## src/rtl/sap1_alu_pkg.sv

```systemverilog
// Shared encodings for the multi-op SAP1 ALU: operation codes and the
// sequential multiplier state encoding.
package sap1_alu_pkg;

    localparam logic [3:0] OP_ADD   = 4'd0;
    localparam logic [3:0] OP_SUB   = 4'd1;
    localparam logic [3:0] OP_ADC   = 4'd2;
    localparam logic [3:0] OP_SBC   = 4'd3;
    localparam logic [3:0] OP_AND   = 4'd4;
    localparam logic [3:0] OP_OR    = 4'd5;
    localparam logic [3:0] OP_XOR   = 4'd6;
    localparam logic [3:0] OP_NOT   = 4'd7;
    localparam logic [3:0] OP_SHL   = 4'd8;
    localparam logic [3:0] OP_SHR   = 4'd9;
    localparam logic [3:0] OP_PASSB = 4'd10;
    localparam logic [3:0] OP_MUL   = 4'd11;

    typedef enum logic [1:0] {
        ST_IDLE = 2'd0,
        ST_RUN  = 2'd1,
        ST_DONE = 2'd2
    } mul_state_t;

endpackage

```

## src/rtl/alu_multi_if.sv

```systemverilog
// Operand/result bundle between the register file, decoder and the ALU.
// Handshake: a MUL is accepted when i_start & i_op==OP_MUL is seen on an enabled
// edge while IDLE; o_busy covers the run and o_done marks one enabled cycle of valid product.
interface alu_multi_if #(parameter int WIDTH = 8);
    logic [3:0]       i_op;
    logic             i_start;
    logic             i_latch_flags;
    logic [WIDTH-1:0] i_a;
    logic [WIDTH-1:0] i_b;
    logic [WIDTH-1:0] o_data;
    logic [WIDTH-1:0] o_data_hi;
    logic             o_busy;
    logic             o_done;
    logic             o_zero;
    logic             o_carry;
    logic             o_odd;
    logic             o_neg;
    logic             o_ovf;
    logic [1:0]       o_dbg_state;

    modport master (
        output i_op, i_start, i_latch_flags, i_a, i_b,
        input  o_data, o_data_hi, o_busy, o_done,
               o_zero, o_carry, o_odd, o_neg, o_ovf, o_dbg_state
    );

    modport slave (
        input  i_op, i_start, i_latch_flags, i_a, i_b,
        output o_data, o_data_hi, o_busy, o_done,
               o_zero, o_carry, o_odd, o_neg, o_ovf, o_dbg_state
    );
endinterface

```

## src/rtl/alu_multi_mul_seq.sv

```systemverilog
// Sequential shift-add multiplier: one partial product per enabled cycle,
// WIDTH steps, product left in {hi, lo} until the next start.
module alu_mul_seq
    import sap1_alu_pkg::*;
#(
    parameter int WIDTH = 8
) (
    input  logic             clk,
    input  logic             rst_n,
    input  logic             clk_en,
    input  logic             i_start,
    input  logic [WIDTH-1:0] i_a,
    input  logic [WIDTH-1:0] i_b,
    output logic [WIDTH-1:0] o_lo,
    output logic [WIDTH-1:0] o_hi,
    output logic             o_busy,
    output logic             o_done,
    output mul_state_t       o_state
);

    localparam int CNT_W = $clog2(WIDTH + 1);

    mul_state_t       r_state;
    mul_state_t       w_next;
    logic [WIDTH-1:0] r_mcand;
    logic [WIDTH-1:0] r_acc;
    logic [WIDTH-1:0] r_mplier;
    logic [CNT_W-1:0] r_cnt;
    logic [WIDTH:0]   w_sum;
    logic             w_last;

    // The multiplier register doubles as the product low half as bits shift in.
    assign w_sum  = {1'b0, r_acc} + (r_mplier[0] ? {1'b0, r_mcand} : '0);
    assign w_last = (r_cnt == CNT_W'(WIDTH - 1));

    always_ff @(posedge clk or negedge rst_n) begin
        if (!rst_n) begin
            r_state <= ST_IDLE;
        end else if (clk_en) begin
            r_state <= w_next;
        end
    end

    always_comb begin
        w_next = r_state;
        case (r_state)
            ST_IDLE: if (i_start) w_next = ST_RUN;
            ST_RUN:  if (w_last)  w_next = ST_DONE;
            ST_DONE: w_next = ST_IDLE;
            default: w_next = ST_IDLE;
        endcase
    end

    always_comb begin
        o_busy  = (r_state == ST_RUN);
        o_done  = (r_state == ST_DONE);
        o_state = r_state;
    end

    always_ff @(posedge clk or negedge rst_n) begin
        if (!rst_n) begin
            r_mcand  <= '0;
            r_acc    <= '0;
            r_mplier <= '0;
            r_cnt    <= '0;
        end else if (clk_en) begin
            if (r_state == ST_IDLE && i_start) begin
                r_mcand  <= i_a;
                r_mplier <= i_b;
                r_acc    <= '0;
                r_cnt    <= '0;
            end else if (r_state == ST_RUN) begin
                r_acc    <= w_sum[WIDTH:1];
                r_mplier <= {w_sum[0], r_mplier[WIDTH-1:1]};
                r_cnt    <= r_cnt + CNT_W'(1);
            end
        end
    end

    assign o_lo = r_mplier;
    assign o_hi = r_acc;

endmodule

```

## src/rtl/alu_multi.sv

```systemverilog
// Multi-op ALU: combinational single-cycle ops, latched condition flags with
// carry chaining, and a sequential multiplier behind a start/busy/done handshake.
module alu_multi
    import sap1_alu_pkg::*;
#(
    parameter int WIDTH = 8
) (
    input  logic        clk,
    input  logic        rst_n,
    input  logic        clk_en,
    alu_multi_if.slave  bus
);

    localparam int MSB = WIDTH - 1;

    logic [WIDTH-1:0] w_alu_res;
    logic             w_alu_carry;
    logic             w_alu_ovf;
    logic [WIDTH:0]   w_ext;
    logic [WIDTH-1:0] w_lo;
    logic [WIDTH-1:0] w_hi;
    logic             w_busy;
    logic             w_done;
    mul_state_t       w_state;
    logic             w_mul_view;
    logic             w_mul_start;
    logic             r_zero;
    logic             r_carry;
    logic             r_odd;
    logic             r_neg;
    logic             r_ovf;

    always_comb begin
        w_ext       = '0;
        w_alu_res   = '0;
        w_alu_carry = 1'b0;
        w_alu_ovf   = 1'b0;
        case (bus.i_op)
            OP_ADD, OP_ADC: begin
                w_ext       = {1'b0, bus.i_a} + {1'b0, bus.i_b}
                            + {{WIDTH{1'b0}}, (bus.i_op == OP_ADC) & r_carry};
                w_alu_res   = w_ext[WIDTH-1:0];
                w_alu_carry = w_ext[WIDTH];
                w_alu_ovf   = (bus.i_a[MSB] == bus.i_b[MSB]) && (w_ext[MSB] != bus.i_a[MSB]);
            end
            OP_SUB, OP_SBC: begin
                // Bit WIDTH of the widened difference is the borrow.
                w_ext       = {1'b0, bus.i_a} - {1'b0, bus.i_b}
                            - {{WIDTH{1'b0}}, (bus.i_op == OP_SBC) & r_carry};
                w_alu_res   = w_ext[WIDTH-1:0];
                w_alu_carry = w_ext[WIDTH];
                w_alu_ovf   = (bus.i_a[MSB] != bus.i_b[MSB]) && (w_ext[MSB] != bus.i_a[MSB]);
            end
            OP_AND:   w_alu_res = bus.i_a & bus.i_b;
            OP_OR:    w_alu_res = bus.i_a | bus.i_b;
            OP_XOR:   w_alu_res = bus.i_a ^ bus.i_b;
            OP_NOT:   w_alu_res = ~bus.i_a;
            OP_SHL: begin
                w_alu_res   = {bus.i_a[WIDTH-2:0], 1'b0};
                w_alu_carry = bus.i_a[MSB];
            end
            OP_SHR: begin
                w_alu_res   = {1'b0, bus.i_a[WIDTH-1:1]};
                w_alu_carry = bus.i_a[0];
            end
            OP_PASSB: w_alu_res = bus.i_b;
            default:  w_alu_res = '0;
        endcase
    end

    assign w_mul_start = bus.i_start && (bus.i_op == OP_MUL);

    alu_mul_seq #(.WIDTH(WIDTH)) u_mul (
        .clk     (clk),
        .rst_n   (rst_n),
        .clk_en  (clk_en),
        .i_start (w_mul_start),
        .i_a     (bus.i_a),
        .i_b     (bus.i_b),
        .o_lo    (w_lo),
        .o_hi    (w_hi),
        .o_busy  (w_busy),
        .o_done  (w_done),
        .o_state (w_state)
    );

    assign w_mul_view = (bus.i_op == OP_MUL) || w_busy || w_done;

    // MUL flags are taken in DONE regardless of inputs; single-cycle flags only from IDLE.
    always_ff @(posedge clk or negedge rst_n) begin
        if (!rst_n) begin
            r_zero  <= 1'b0;
            r_carry <= 1'b0;
            r_odd   <= 1'b0;
            r_neg   <= 1'b0;
            r_ovf   <= 1'b0;
        end else if (clk_en) begin
            if (w_state == ST_DONE) begin
                r_zero  <= ({w_hi, w_lo} == '0);
                r_carry <= (w_hi != '0);
                r_odd   <= w_lo[0];
                r_neg   <= 1'b0;
                r_ovf   <= 1'b0;
            end else if (w_state == ST_IDLE && bus.i_latch_flags && bus.i_op != OP_MUL) begin
                r_zero  <= (w_alu_res == '0);
                r_carry <= w_alu_carry;
                r_odd   <= w_alu_res[0];
                r_neg   <= w_alu_res[MSB];
                r_ovf   <= w_alu_ovf;
            end
        end
    end

    assign bus.o_data      = w_mul_view ? w_lo : w_alu_res;
    assign bus.o_data_hi   = w_mul_view ? w_hi : '0;
    assign bus.o_busy      = w_busy;
    assign bus.o_done      = w_done;
    assign bus.o_zero      = r_zero;
    assign bus.o_carry     = r_carry;
    assign bus.o_odd       = r_odd;
    assign bus.o_neg       = r_neg;
    assign bus.o_ovf       = r_ovf;
    assign bus.o_dbg_state = w_state;

endmodule

```

## src/flat_wrapper.sv

```systemverilog
// flat-port wrapper written by rule: the top's interface ports become plain ports
module alu_multi_flat import sap1_alu_pkg::*;
#(
    parameter int WIDTH = 8
)
  (clk, rst_n, clk_en, bus_i_op, bus_i_start, bus_i_latch_flags, bus_i_a, bus_i_b, bus_o_data, bus_o_data_hi, bus_o_busy, bus_o_done, bus_o_zero, bus_o_carry, bus_o_odd, bus_o_neg, bus_o_ovf, bus_o_dbg_state);
  alu_multi_if #(.WIDTH(WIDTH)) bus_i ();
  input  logic clk;
  input  logic rst_n;
  input  logic clk_en;
  input wire logic [$bits(bus_i.i_op)-1:0] bus_i_op;
  input wire logic [$bits(bus_i.i_start)-1:0] bus_i_start;
  input wire logic [$bits(bus_i.i_latch_flags)-1:0] bus_i_latch_flags;
  input wire logic [$bits(bus_i.i_a)-1:0] bus_i_a;
  input wire logic [$bits(bus_i.i_b)-1:0] bus_i_b;
  output wire logic [$bits(bus_i.o_data)-1:0] bus_o_data;
  output wire logic [$bits(bus_i.o_data_hi)-1:0] bus_o_data_hi;
  output wire logic [$bits(bus_i.o_busy)-1:0] bus_o_busy;
  output wire logic [$bits(bus_i.o_done)-1:0] bus_o_done;
  output wire logic [$bits(bus_i.o_zero)-1:0] bus_o_zero;
  output wire logic [$bits(bus_i.o_carry)-1:0] bus_o_carry;
  output wire logic [$bits(bus_i.o_odd)-1:0] bus_o_odd;
  output wire logic [$bits(bus_i.o_neg)-1:0] bus_o_neg;
  output wire logic [$bits(bus_i.o_ovf)-1:0] bus_o_ovf;
  output wire logic [$bits(bus_i.o_dbg_state)-1:0] bus_o_dbg_state;
  assign bus_i.i_op = bus_i_op;
  assign bus_i.i_start = bus_i_start;
  assign bus_i.i_latch_flags = bus_i_latch_flags;
  assign bus_i.i_a = bus_i_a;
  assign bus_i.i_b = bus_i_b;
  assign bus_o_data = bus_i.o_data;
  assign bus_o_data_hi = bus_i.o_data_hi;
  assign bus_o_busy = bus_i.o_busy;
  assign bus_o_done = bus_i.o_done;
  assign bus_o_zero = bus_i.o_zero;
  assign bus_o_carry = bus_i.o_carry;
  assign bus_o_odd = bus_i.o_odd;
  assign bus_o_neg = bus_i.o_neg;
  assign bus_o_ovf = bus_i.o_ovf;
  assign bus_o_dbg_state = bus_i.o_dbg_state;
  alu_multi #(.WIDTH(WIDTH)) u_core (.clk(clk), .rst_n(rst_n), .clk_en(clk_en), .bus(bus_i));
endmodule
```

## config.mk

```make
export PLATFORM = asap7
export DESIGN_NAME = alu_multi_flat
export DESIGN_NICKNAME = d
export VERILOG_FILES = /design/src/rtl/sap1_alu_pkg.sv /design/src/rtl/alu_multi_if.sv /design/src/rtl/alu_multi_mul_seq.sv /design/src/rtl/alu_multi.sv /design/src/flat_wrapper.sv
export SDC_FILE = /design/constraint.sdc
export NUM_CORES = 1
export LEC_CHECK = 0
export ABC_AREA = 1
export BUFFER_PORTS_ARGS = -buffer_cell BUFx3_ASAP7_75t_R
export CORE_MARGIN = 1.2
export CORE_UTILIZATION = 55
export CORNER = TC
export CTS_BUF_LIST = BUFx16f_ASAP7_75t_R
export CTS_CLUSTER_SIZE = 20
export DETAILED_ROUTE_END_ITERATION = 10
export PLACE_DENSITY = 0.77
export SLEW_MARGIN = 20
export SYNTH_ARGS = -nofsm -noshare
export SYNTH_HDL_FRONTEND = slang
export SYNTH_SLANG_ARGS = --single-unit
```

## constraint.sdc

```tcl
# times in ps, capacitances in fF
create_clock -name clk -period 510 [get_ports clk]
set_input_delay 51 -clock clk [delete_from_list [all_inputs] [get_ports clk]]
set_output_delay 51 -clock clk [all_outputs]
set_load 3 [all_outputs]
```

After elaboration in Yosys (flattened, before gate mapping)
Cells that the tools add are included.
{"block": "totals", "out_inout_bits": 25, "word_cells": 89, "input_bits": 25, "reg_bits": 35}
{"block": "classes", "n_reduce_logical": 21, "add_sub_neg": 6, "bitwise": 6, "muxes": 25, "n_eq_ne": 21}
{"op": "case mux 8 bit (9 select lines)", "n": 1}
{"op": "two-way mux 8 bit", "n": 7}
{"op": "== test 4 x 3 -> 1 bit, second input constant", "n": 5}
{"op": "== test 4 bit, second input constant", "n": 4}
{"op": "zero test 16 bit", "n": 1}
{"op": "two-way mux 1 bit", "n": 10}
{"op": "adder 8 x 8 -> 9 bit", "n": 1}
{"op": "adder 8 x 9 -> 9 bit", "n": 1}
{"op": "adder 9 x 1 -> 9 bit", "n": 1}
{"op": "subtractor 8 x 8 -> 9 bit", "n": 1}
{"op": "subtractor 9 x 1 -> 9 bit", "n": 1}
{"op": "AND 8 bit", "n": 1}
{"op": "== test 4 x 2 -> 1 bit, second input constant", "n": 2}
{"op": "zero test 8 bit", "n": 1}
{"op": "two-way mux 4 bit", "n": 2}
{"op": "NOT 8 bit", "n": 1}
{"op": "bitwise OR 8 bit", "n": 1}
{"op": "nonzero test 8 bit", "n": 1}
{"op": "XOR 8 bit", "n": 1}
{"op": "logical AND 1 bit", "n": 6}
{"op": "AND reduction 2 bit", "n": 3}
{"op": "adder 4 x 1 -> 4 bit, second input constant", "n": 1}
{"op": "== test 4 x 1 -> 1 bit, second input constant", "n": 1}
{"op": "zero test 4 bit", "n": 1}
{"op": "other kinds (16)", "n": 24}

Logic depth before layout (Yosys ltp)
Gate-level depths: netlist of run 1.
{"block": "depth", "ltp_word": 8, "ltp_mapped": 18, "mapped_depth_nobuf": 18}

Cells and area by module
Synthesis of run 1 repeated with hierarchy kept, for this count alone.
{"block": "hier_totals", "cells_unflattened": 535, "hier_area_um2": 63.190}
{"module": "alu_multi", "area_per_inst_um2": 34.030, "instances": 1, "cells_each": 324}
{"module": "alu_mul_seq", "area_per_inst_um2": 29.160, "instances": 1, "cells_each": 211}

Least setup slack after synthesis of run 1
Ideal clock, no wire load.
{"block": "synth_path", "path_type": "input to output", "startpoint": "in bus_i_op[0]", "endpoint": "out bus_o_data[6]", "n_path_buf": 1, "required_ps": 459.0, "t_arrival_ps": 397.2, "path_slack_ps": 61.8, "cell_stages": 16, "cell_sequence": "BUFx6f > NOR2x2 > AND3x1 > FAx1 > AOI21x1 > OAI21x1 > INVx1 > FAx1 > INVx1 > MAJx2 > AOI21x1 > XOR2x2 > NOR2x1 > NOR2x1 > OAI21x1 > AO21x1"}
{"block": "synth_via", "elab_chain_cells": 5}
{"item": "start: declaration", "line_no": "flat_wrapper.sv:11", "text": "input wire logic [$bits(bus_i.i_op)-1:0] bus_i_op;"}
{"item": "== test 4 x 2 -> 1 bit (on tied branches)", "line_no": "alu_multi.sv:38, alu_multi.sv:49, alu_multi.sv:41"}
{"item": "AND 1 bit (on tied branches)", "line_no": "alu_multi.sv:49, alu_multi.sv:41"}
{"item": "subtractor 9 x 1 -> 9 bit or adder 9 x 1 -> 9 bit (tied branches)", "line_no": "alu_multi.sv:49, alu_multi.sv:41"}
{"item": "case mux 8 bit (9 select lines)", "line_no": "alu_multi.sv:38", "text": "case (bus.i_op)"}
{"item": "two-way mux 8 bit *", "line_no": "alu_multi.sv:114", "text": "assign bus.o_data = w_mul_view ? w_lo : w_alu_res;"}
{"item": "end: declaration", "line_no": "flat_wrapper.sv:16", "text": "output wire logic [$bits(bus_i.o_data)-1:0] bus_o_data;"}
Every way passes the cells marked *; elsewhere a longest branch is shown, timed or not.

Worst setup path in the final report of run 1
{"block": "layout_path", "startpoint": "reg u_core.r_carry (netlist: u_core.bus.o_carry)", "endpoint": "out bus_o_data[6]"}
{"block": "layout_via", "elab_chain_cells": 4}
{"item": "start: declaration", "line_no": "alu_multi.sv:28", "text": "logic r_carry;"}
{"item": "start signal: assignment", "line_no": "alu_multi.sv:100", "text": "r_carry <= (w_hi != '0);"}
{"item": "start signal: assignment", "line_no": "alu_multi.sv:106", "text": "r_carry <= w_alu_carry;"}
{"item": "AND 1 bit (on tied branches)", "line_no": "alu_multi.sv:49, alu_multi.sv:41"}
{"item": "subtractor 9 x 1 -> 9 bit or adder 9 x 1 -> 9 bit (tied branches)", "line_no": "alu_multi.sv:49, alu_multi.sv:41"}
{"item": "case mux 8 bit (9 select lines) *", "line_no": "alu_multi.sv:38"}
{"item": "two-way mux 8 bit *", "line_no": "alu_multi.sv:114"}
Marks and branches as above.

==> results.py, run 1 <==
metrics = {
    "synthesis": {
        "async_reset_ff_share_pct": 100,
        "syn-mean-instance-area_um2": 0.119,
        "ys_seq_area_share_pct": 22.6,
        "synth-main-ff-cell": "DFFASRHQNx1",
        "netlist_area_um2": 58.7,
        "synthCells": 495,
        "synth.distinct_cells": 38,
        "synth_seq_cells": 35,
        "yosys_warnings": 1,
    },
    "placement": {
        "port_buffers": 49,
        "dp_hpwl_mm": 1.04,
        "placed_area_um2": 64.9,
        "dp.cells": 635,
        "gp_congestion": 0.610,
    },
    "drt": {
        "ant_nets": 0,
        "wl_per_cell_um": 1.93,
        "firstDrtPassIters": 2,
        "drc": 0,
        "drt_iter0_drc": 87,
        "routed_wl_mm": 1.25,
        "viasPerCell": 6.89,
        "vias": 4444,
    },
    "min_path": {
        "min-delay-path-class": "in2async",
    },
    "critical_path": {
        "critPathTopFamily": "compound AO/OA/AOI/OAI gates",
        "cp-end-kind": "primary output",
        "cp_slowest_cell": "DFFASRHQNx1",
        "rr_startpoint": "u_core.u_mul.o_lo[0]$_DFFE_PN0P_",
        "worstSetupPathType": "reg2out",
        "path_cells": "INVx2 > AND3x1 > FAx1 > AOI21x1 > OAI21x1 > INVx1 > FAx1 > INVx1 > MAJx2 > AOI21x1 > XOR2x2 > NOR2x1 > NOR2x1 > OAI21x1 > AO21x1 > BUFx3",
        "path_buf_inv": 4,
        "ff2ff_setup_slack_ps": 88,
        "worstPathRequired_ps": 459,
        "startpoint_type": "flop",
        "regToRegEndpoint": "u_core.u_mul.o_hi[6]$_DFFE_PN0P_",
        "r2r_cells": 9,
        "cp_max_fo": 3,
        "cp_data_arrival_time_ps": 443,
        "slowest_delay_ps": 66,
    },
    "grt": {
        "grt-busiest-layer": "M2",
        "gr-usage-m4_pct": 1.94,
        "m3_usage_pct": 19.0,
        "gr-usage-all-layers_pct": 9.39,
        "grt_pass1_vias": 4089,
        "grt_max_degree": 36,
        "grt_overflow_total": 0,
        "grt_use_m2_pct": 22.7,
        "grt_pass1_wl_mm": 2.00,
    },
    "clock_tree": {
        "cts_buffer_depth": 2,
        "cts_sinks": 35,
        "cts-buffers-inserted": 5,
        "insertion_delay_ps": 40,
        "cts.clk_slew.worst_paths_ps": 10,
        "root_buffer": "BUFx16f",
        "postCtsHoldBufs": 0,
        "htreeDepth": 2,
        "cts_tree": "done",
    },
    "sta": {
        "slew_violations": 0,
        "max_freq_mhz": 2030,
        "setup_viol": 0,
        "min_period_ps": 494,
        "tightest_slew_ps": 115,
        "fin_crit_sh_pct": 96.8,
        "hold_viol": 0,
        "slew-limit-headroom_pct": 64.2,
        "clock_skew_ps": 3.03,
    },
    "power": {
        "power_frac_clock_pct": 34.2,
        "p_per_area_mw_per_mm2": 4590,
        "p_int_uw": 190,
        "combPwrFrac_pct": 38.9,
        "seq_power_share_pct": 26.9,
        "power_switching_share_pct": 38.1,
        "vdd_drop_max_mv": 2.98,
        "switchingPower_uw": 117,
        "power.leakage_uw": 0.0513,
    },
    "final_layout": {
        "mostFrequentLayoutCell": "NOR2x1",
        "n_antenna_cell": 0,
        "fin_cells": 645,
        "layout_common_cells": "76 x NOR2x1, 66 x INVx1, 60 x NAND2x1, 55 x BUFx3, 36 x AO21x1",
        "layout.nets": 606,
        "final_area_um2": 66.9,
        "drive_gt1_share_pct": 24.0,
        "nFillCells": 593,
        "area_growth_pct": 14.0,
    },
    "run": {
        "max_cap_violations": 0,
    },
    "floorplanning": {
        "io_pins": 50,
        "dieHeight_um": 12.7,
        "initial_core_util_pct": 57.3,
        "dieWidth_um": 12.7,
        "core_um2": 102,
        "die-area_um2": 162,
        "num_rows": 37,
    },
    "run_status": {
        "status": "finished clean",
    },
}
-- power groups by stage --
stage	Combinational [µW]	Sequential (µW)	Clock, µW
floorplan	97.3	81.8	0
finish	119	82.5	105
detailed placement	118	83.4	0
global route	125	83.0	109
CTS	119	82.5	106
global placement	117	83.2	0
-- timing repair --
action,4_1_cts,5_1_grt
setup buffers,0,2
resized for setup,0,1
endpoints found under the setup margin,0,1
-- final cells by class --
type	instances	area [µm²]	area share, %
well taps	74	2.16	3.23
inverters	79	3.66	5.47
flip-flops and latches	35	13.3	19.8
clock inverters	3	0.190	0.283
multi-input cells	359	39.7	59.3
clock buffers	5	1.60	2.40
repair buffers	55	4.81	7.19
tie cells	35	1.53	2.29
-- layer usage --
metal  up-vias  share of wire (%)  wire length (µm)
M1        1688                  -                 -
M2        2456                 38               472
M3         274                 49               612
M4          24                 11               136
M5           2                1.8                23
M6           0                  0                 0
M7           -                  0                 0
-- sequential cells by signal (all words and copies together), names as in the netlist, 2 cells and up --
| register | count |
|---|---|
| u_core.u_mul.o_hi | 8 |
| u_core.u_mul.o_lo | 8 |
| u_core.u_mul.o_state | 2 |
| u_core.u_mul.r_cnt | 4 |
| u_core.u_mul.r_mcand | 8 |
-- per-stage QoR --
stage | utilization, % | hold slack, ps | power, µW | TNS (ps) | setup slack [ps]
after CTS | 65.1 | 25.3 | 307 | 0 | 3.53
final | 65.3 | 23.2 | 307 | 0 | 16.5
after global routing | 65.3 | 24.7 | 317 | -0.210 | -0.210
after floorplan | - | 29.8 | 179 | 0 | 61.8
after global placement | 63.3 | 56.5 | 200 | 0 | 35.5
after detailed placement | 63.3 | 57.0 | 202 | 0 | 27.9
-- worst max path at each step --
stage	start	slack (ps)	to	depth (start not counted)
2_1_floorplan	bus_i_op[0]	62	bus_o_data[6]	16
3_3_place_gp	bus_i_op[1]	35	bus_o_data[6]	18
3_5_place_dp	bus_i_op[1]	28	bus_o_data[6]	18
4_1_cts	u_core.bus.o_carry$_DFFE_PN0P_	4	bus_o_data[6]	16
5_1_grt	u_core.bus.o_carry$_DFFE_PN0P_	-0.2	bus_o_data[6]	16
6_report	u_core.bus.o_carry$_DFFE_PN0P_	16	bus_o_data[6]	16
-- logic make-up after synthesis --
group	count (synthesis)	share of synthesized area [%]
and+or+nand+nor	218	37.7
AOI/OAI and AO/OA	114	21.8
buffers and inverters	100	9.74
DFF	35	22.6
adders and majority gates	14	4.50
xor gates and xnor gates	13	3.58
other	1	0.0745
-- cells in the mapped netlist (3+ instances only) --
library cell  number  area, µm²
AND3x1            10      0.875
MAJx2              3      0.394
NOR3x1             6      0.962
AO21x1            36       3.15
FAx1              11       2.25
NAND2x1           60       5.25
NAND3x1           22       3.53
OR3x1              5      0.437
NAND2x2            7       1.02
DFFASRHQNx1       35       13.3
OA21x2             3      0.306
BUFx2             12      0.875
INVx2             13      0.758
INVx1             66       2.89
OAI22x1            6      0.875
NOR2x2             8       1.17
XOR2x2            10       1.60
AO32x1             8      0.933
AND2x2            14       1.22
OAI21x1           28       3.27
OR2x2              4      0.350
AOI21x1           17       1.98
NOR2x1            76       6.65
OA211x2            8      0.933
BUFx6f             6      0.875
AND4x1             3      0.306
AOI211x1           4      0.700
No activity file was read; power rests on OpenSTA's default activity.
==> run 2, diff against run 1 <==
==> constraint.sdc (replaced) <==
# times in ps, capacitances in fF
create_clock -name clk -period 510 [get_ports clk]
set_input_delay 0 -clock clk [delete_from_list [all_inputs] [get_ports clk]]
set_output_delay 0 -clock clk [all_outputs]
set_load 3 [all_outputs]
==> results.py, run 2 (synthesis results as in run 1) <==
metrics = {
    "run_status": {
        "status": "finished clean",
    },
    "power": {
        "power.leakage_uw": 0.0516,
        "vdd_drop_max_mv": 2.39,
        "p_total_uw": 309,
        "p_per_area_mw_per_mm2": 4590,
    },
    "grt": {
        "grt_pass1_vias": 4148,
        "gr-usage-all-layers_pct": 9.47,
        "grt_overflow_total": 0,
        "grt_pass1_wl_mm": 2.02,
        "grt_max_degree": 36,
    },
    "floorplanning": {
        "num_rows": 37,
        "core_um2": 102,
        "initial_core_util_pct": 57.3,
        "dieWidth_um": 12.7,
        "dieHeight_um": 12.7,
        "io_pins": 50,
        "die-area_um2": 162,
    },
    "final_layout": {
        "n_antenna_cell": 0,
        "layout_common_cells": "76 x NOR2x1, 66 x INVx1, 60 x NAND2x1, 51 x BUFx3, 36 x AO21x1",
        "nFillCells": 569,
        "area_growth_pct": 14.8,
        "multi_input_area_um2": 39.7,
        "regArea_um2": 13.3,
        "layout.nets": 613,
        "drive_gt1_share_pct": 24.9,
        "post-route-util_pct": 65.7,
        "fin_cells": 652,
        "mostFrequentLayoutCell": "NOR2x1",
    },
    "placement": {
        "gp_congestion": 0.594,
        "dp_hpwl_mm": 1.02,
        "port_buffers": 49,
        "dp.cells": 633,
    },
    "sta": {
        "hold_viol": 0,
        "tightest_slew_ps": 155,
        "slew_violations": 0,
        "setup_viol": 0,
        "max_freq_mhz": 2180,
        "clock_skew_ps": 2.79,
        "slew-limit-headroom_pct": 51.5,
        "fin_crit_sh_pct": 89.9,
        "rsz0062_at_grt": "false",
        "setup-tns-final_ps": 0,
        "min_period_ps": 458,
    },
    "clock_tree": {
        "post_cts_resized": 0,
        "cts_buffer_depth": 2,
        "cts_tree": "done",
        "root_buffer": "BUFx16f",
        "cts-buffers-inserted": 5,
        "cts.clk_slew.worst_paths_ps": 11,
        "cts_sinks": 35,
        "htreeDepth": 2,
        "cts_post_setup_buffers_inserted": 0,
        "insertion_delay_ps": 41,
    },
    "drt": {
        "viasPerCell": 6.74,
        "route.m4.wl_um": 132,
        "vias": 4395,
        "ant_nets": 0,
        "wl_m2_um": 462,
        "firstDrtPassIters": 4,
        "routed_wl_mm": 1.24,
        "drc": 0,
        "wl_per_cell_um": 1.90,
        "m3_length_um": 607,
        "drt_iter0_drc": 75,
    },
    "critical_path": {
        "cp-endpoint": "bus_o_data[6]",
        "cp_max_fo": 3,
        "worstPathRequired_ps": 510,
        "cp_slowest_cell": "DFFASRHQNx1",
        "r2r_cells": 17,
        "cp_data_arrival_time_ps": 458,
        "worstSetupPathType": "reg2out",
        "cp-end-kind": "primary output",
        "slowest_delay_ps": 63,
        "regToRegEndpoint": "u_core.bus.o_zero$_DFFE_PN0P_",
        "ff2ff_setup_slack_ps": 79,
        "startpoint_type": "flop",
        "path_cells": "INVx1 > AND3x1 > FAx1 > AOI21x1 > OAI21x1 > INVx1 > FAx1 > INVx1 > MAJx2 > AOI21x1 > XOR2x2 > NOR2x1 > NOR2x1 > OAI21x1 > AO21x1 > BUFx3",
        "crit_start": "u_core.bus.o_carry$_DFFE_PN0P_",
        "rr_startpoint": "u_core.bus.o_carry$_DFFE_PN0P_",
        "cp_common_cell": "INVx1",
    },
    "run": {
        "max_cap_violations": 0,
    },
    "min_path": {
        "min_from": "bus_i_a[6]",
        "min-delay-path-class": "in2reg",
    },
}
run 2: changes by cell type in the layout (fill, tap and decap cells not counted):
cell,previous run,this run
BUFx3,55,51
INVx4,1,0
INVx5,0,1
INVx3,0,1
INVx2,15,14
BUFx2,0,11
run 2: worst min path at each step:
stage | to | cells after the start
floorplan | u_core.bus.o_carry$_DFFE_PN0P_ | 0
global placement | u_core.u_mul.o_lo[2]$_DFFE_PN0P_ | 1
detailed placement | u_core.u_mul.o_lo[2]$_DFFE_PN0P_ | 1
CTS | u_core.u_mul.r_mcand[6]$_DFFE_PN0P_ | 3
global route | u_core.u_mul.r_mcand[6]$_DFFE_PN0P_ | 3
finish | u_core.u_mul.r_mcand[6]$_DFFE_PN0P_ | 3
run 2: what timing repair did:
item | CTS | global route
hold buffers | 11 | 0
endpoints found under the hold margin | 51 | 0
setup endpoints to repair | 0 | 0
run 2: per-stage QoR:
| stage | hold WS, ps | cell area [µm²] | setup slack [ps] |
|---|---|---|---|
| global route | 8.43 | 67.4 | 32.2 |
| global placement | 17.1 | 64.7 | 90.5 |
| CTS | 7.45 | 67.4 | 54.8 |
| finish | 7.57 | 67.4 | 51.6 |
| detailed placement | 17.4 | 64.7 | 82.4 |
| floorplan | -21.2 | 60.2 | 73.0 |
run 2: cell type report:
class / instances / share of cell area [%]
clock buffer: 5 / 2.38
clock inverter: 3 / 0.346
inverter: 79 / 5.41
multi-input combinational: 359 / 58.9
sequential: 35 / 19.7
tap: 74 / 3.20
tie: 35 / 2.27
timing repair buffer: 62 / 7.81
run 2: worst max-delay path: cells and delay by family, from the launching register on:
kind / cells / cell delay (ps)
AND/OR/NAND/NOR: 3 / 59
XOR/XNOR: 1 / 34
adder cells (fa/ha/maj): 3 / 84
flip-flops: 1 / 63
AO/OA/AOI/OAI: 5 / 95
buffers and inverters: 4 / 81
run 2: routing by layer:
metal / part of all wire [%] / up-vias / track usage (%)
M6: 0 / 0 / 0
M4: 11 / 32 / 1.51
M7: 0 / - / 0
M5: 3.0 / 0 / 2.40
M2: 37 / 2374 / 23.4
M3: 49 / 287 / 18.7
M1: - / 1702 / -
run 2: power by group:
part           total, µW  internal [µW]  switching, µW
combinational        120           48.4           71.7
clock                106           70.0           36.4
sequential          82.6           72.7           9.91
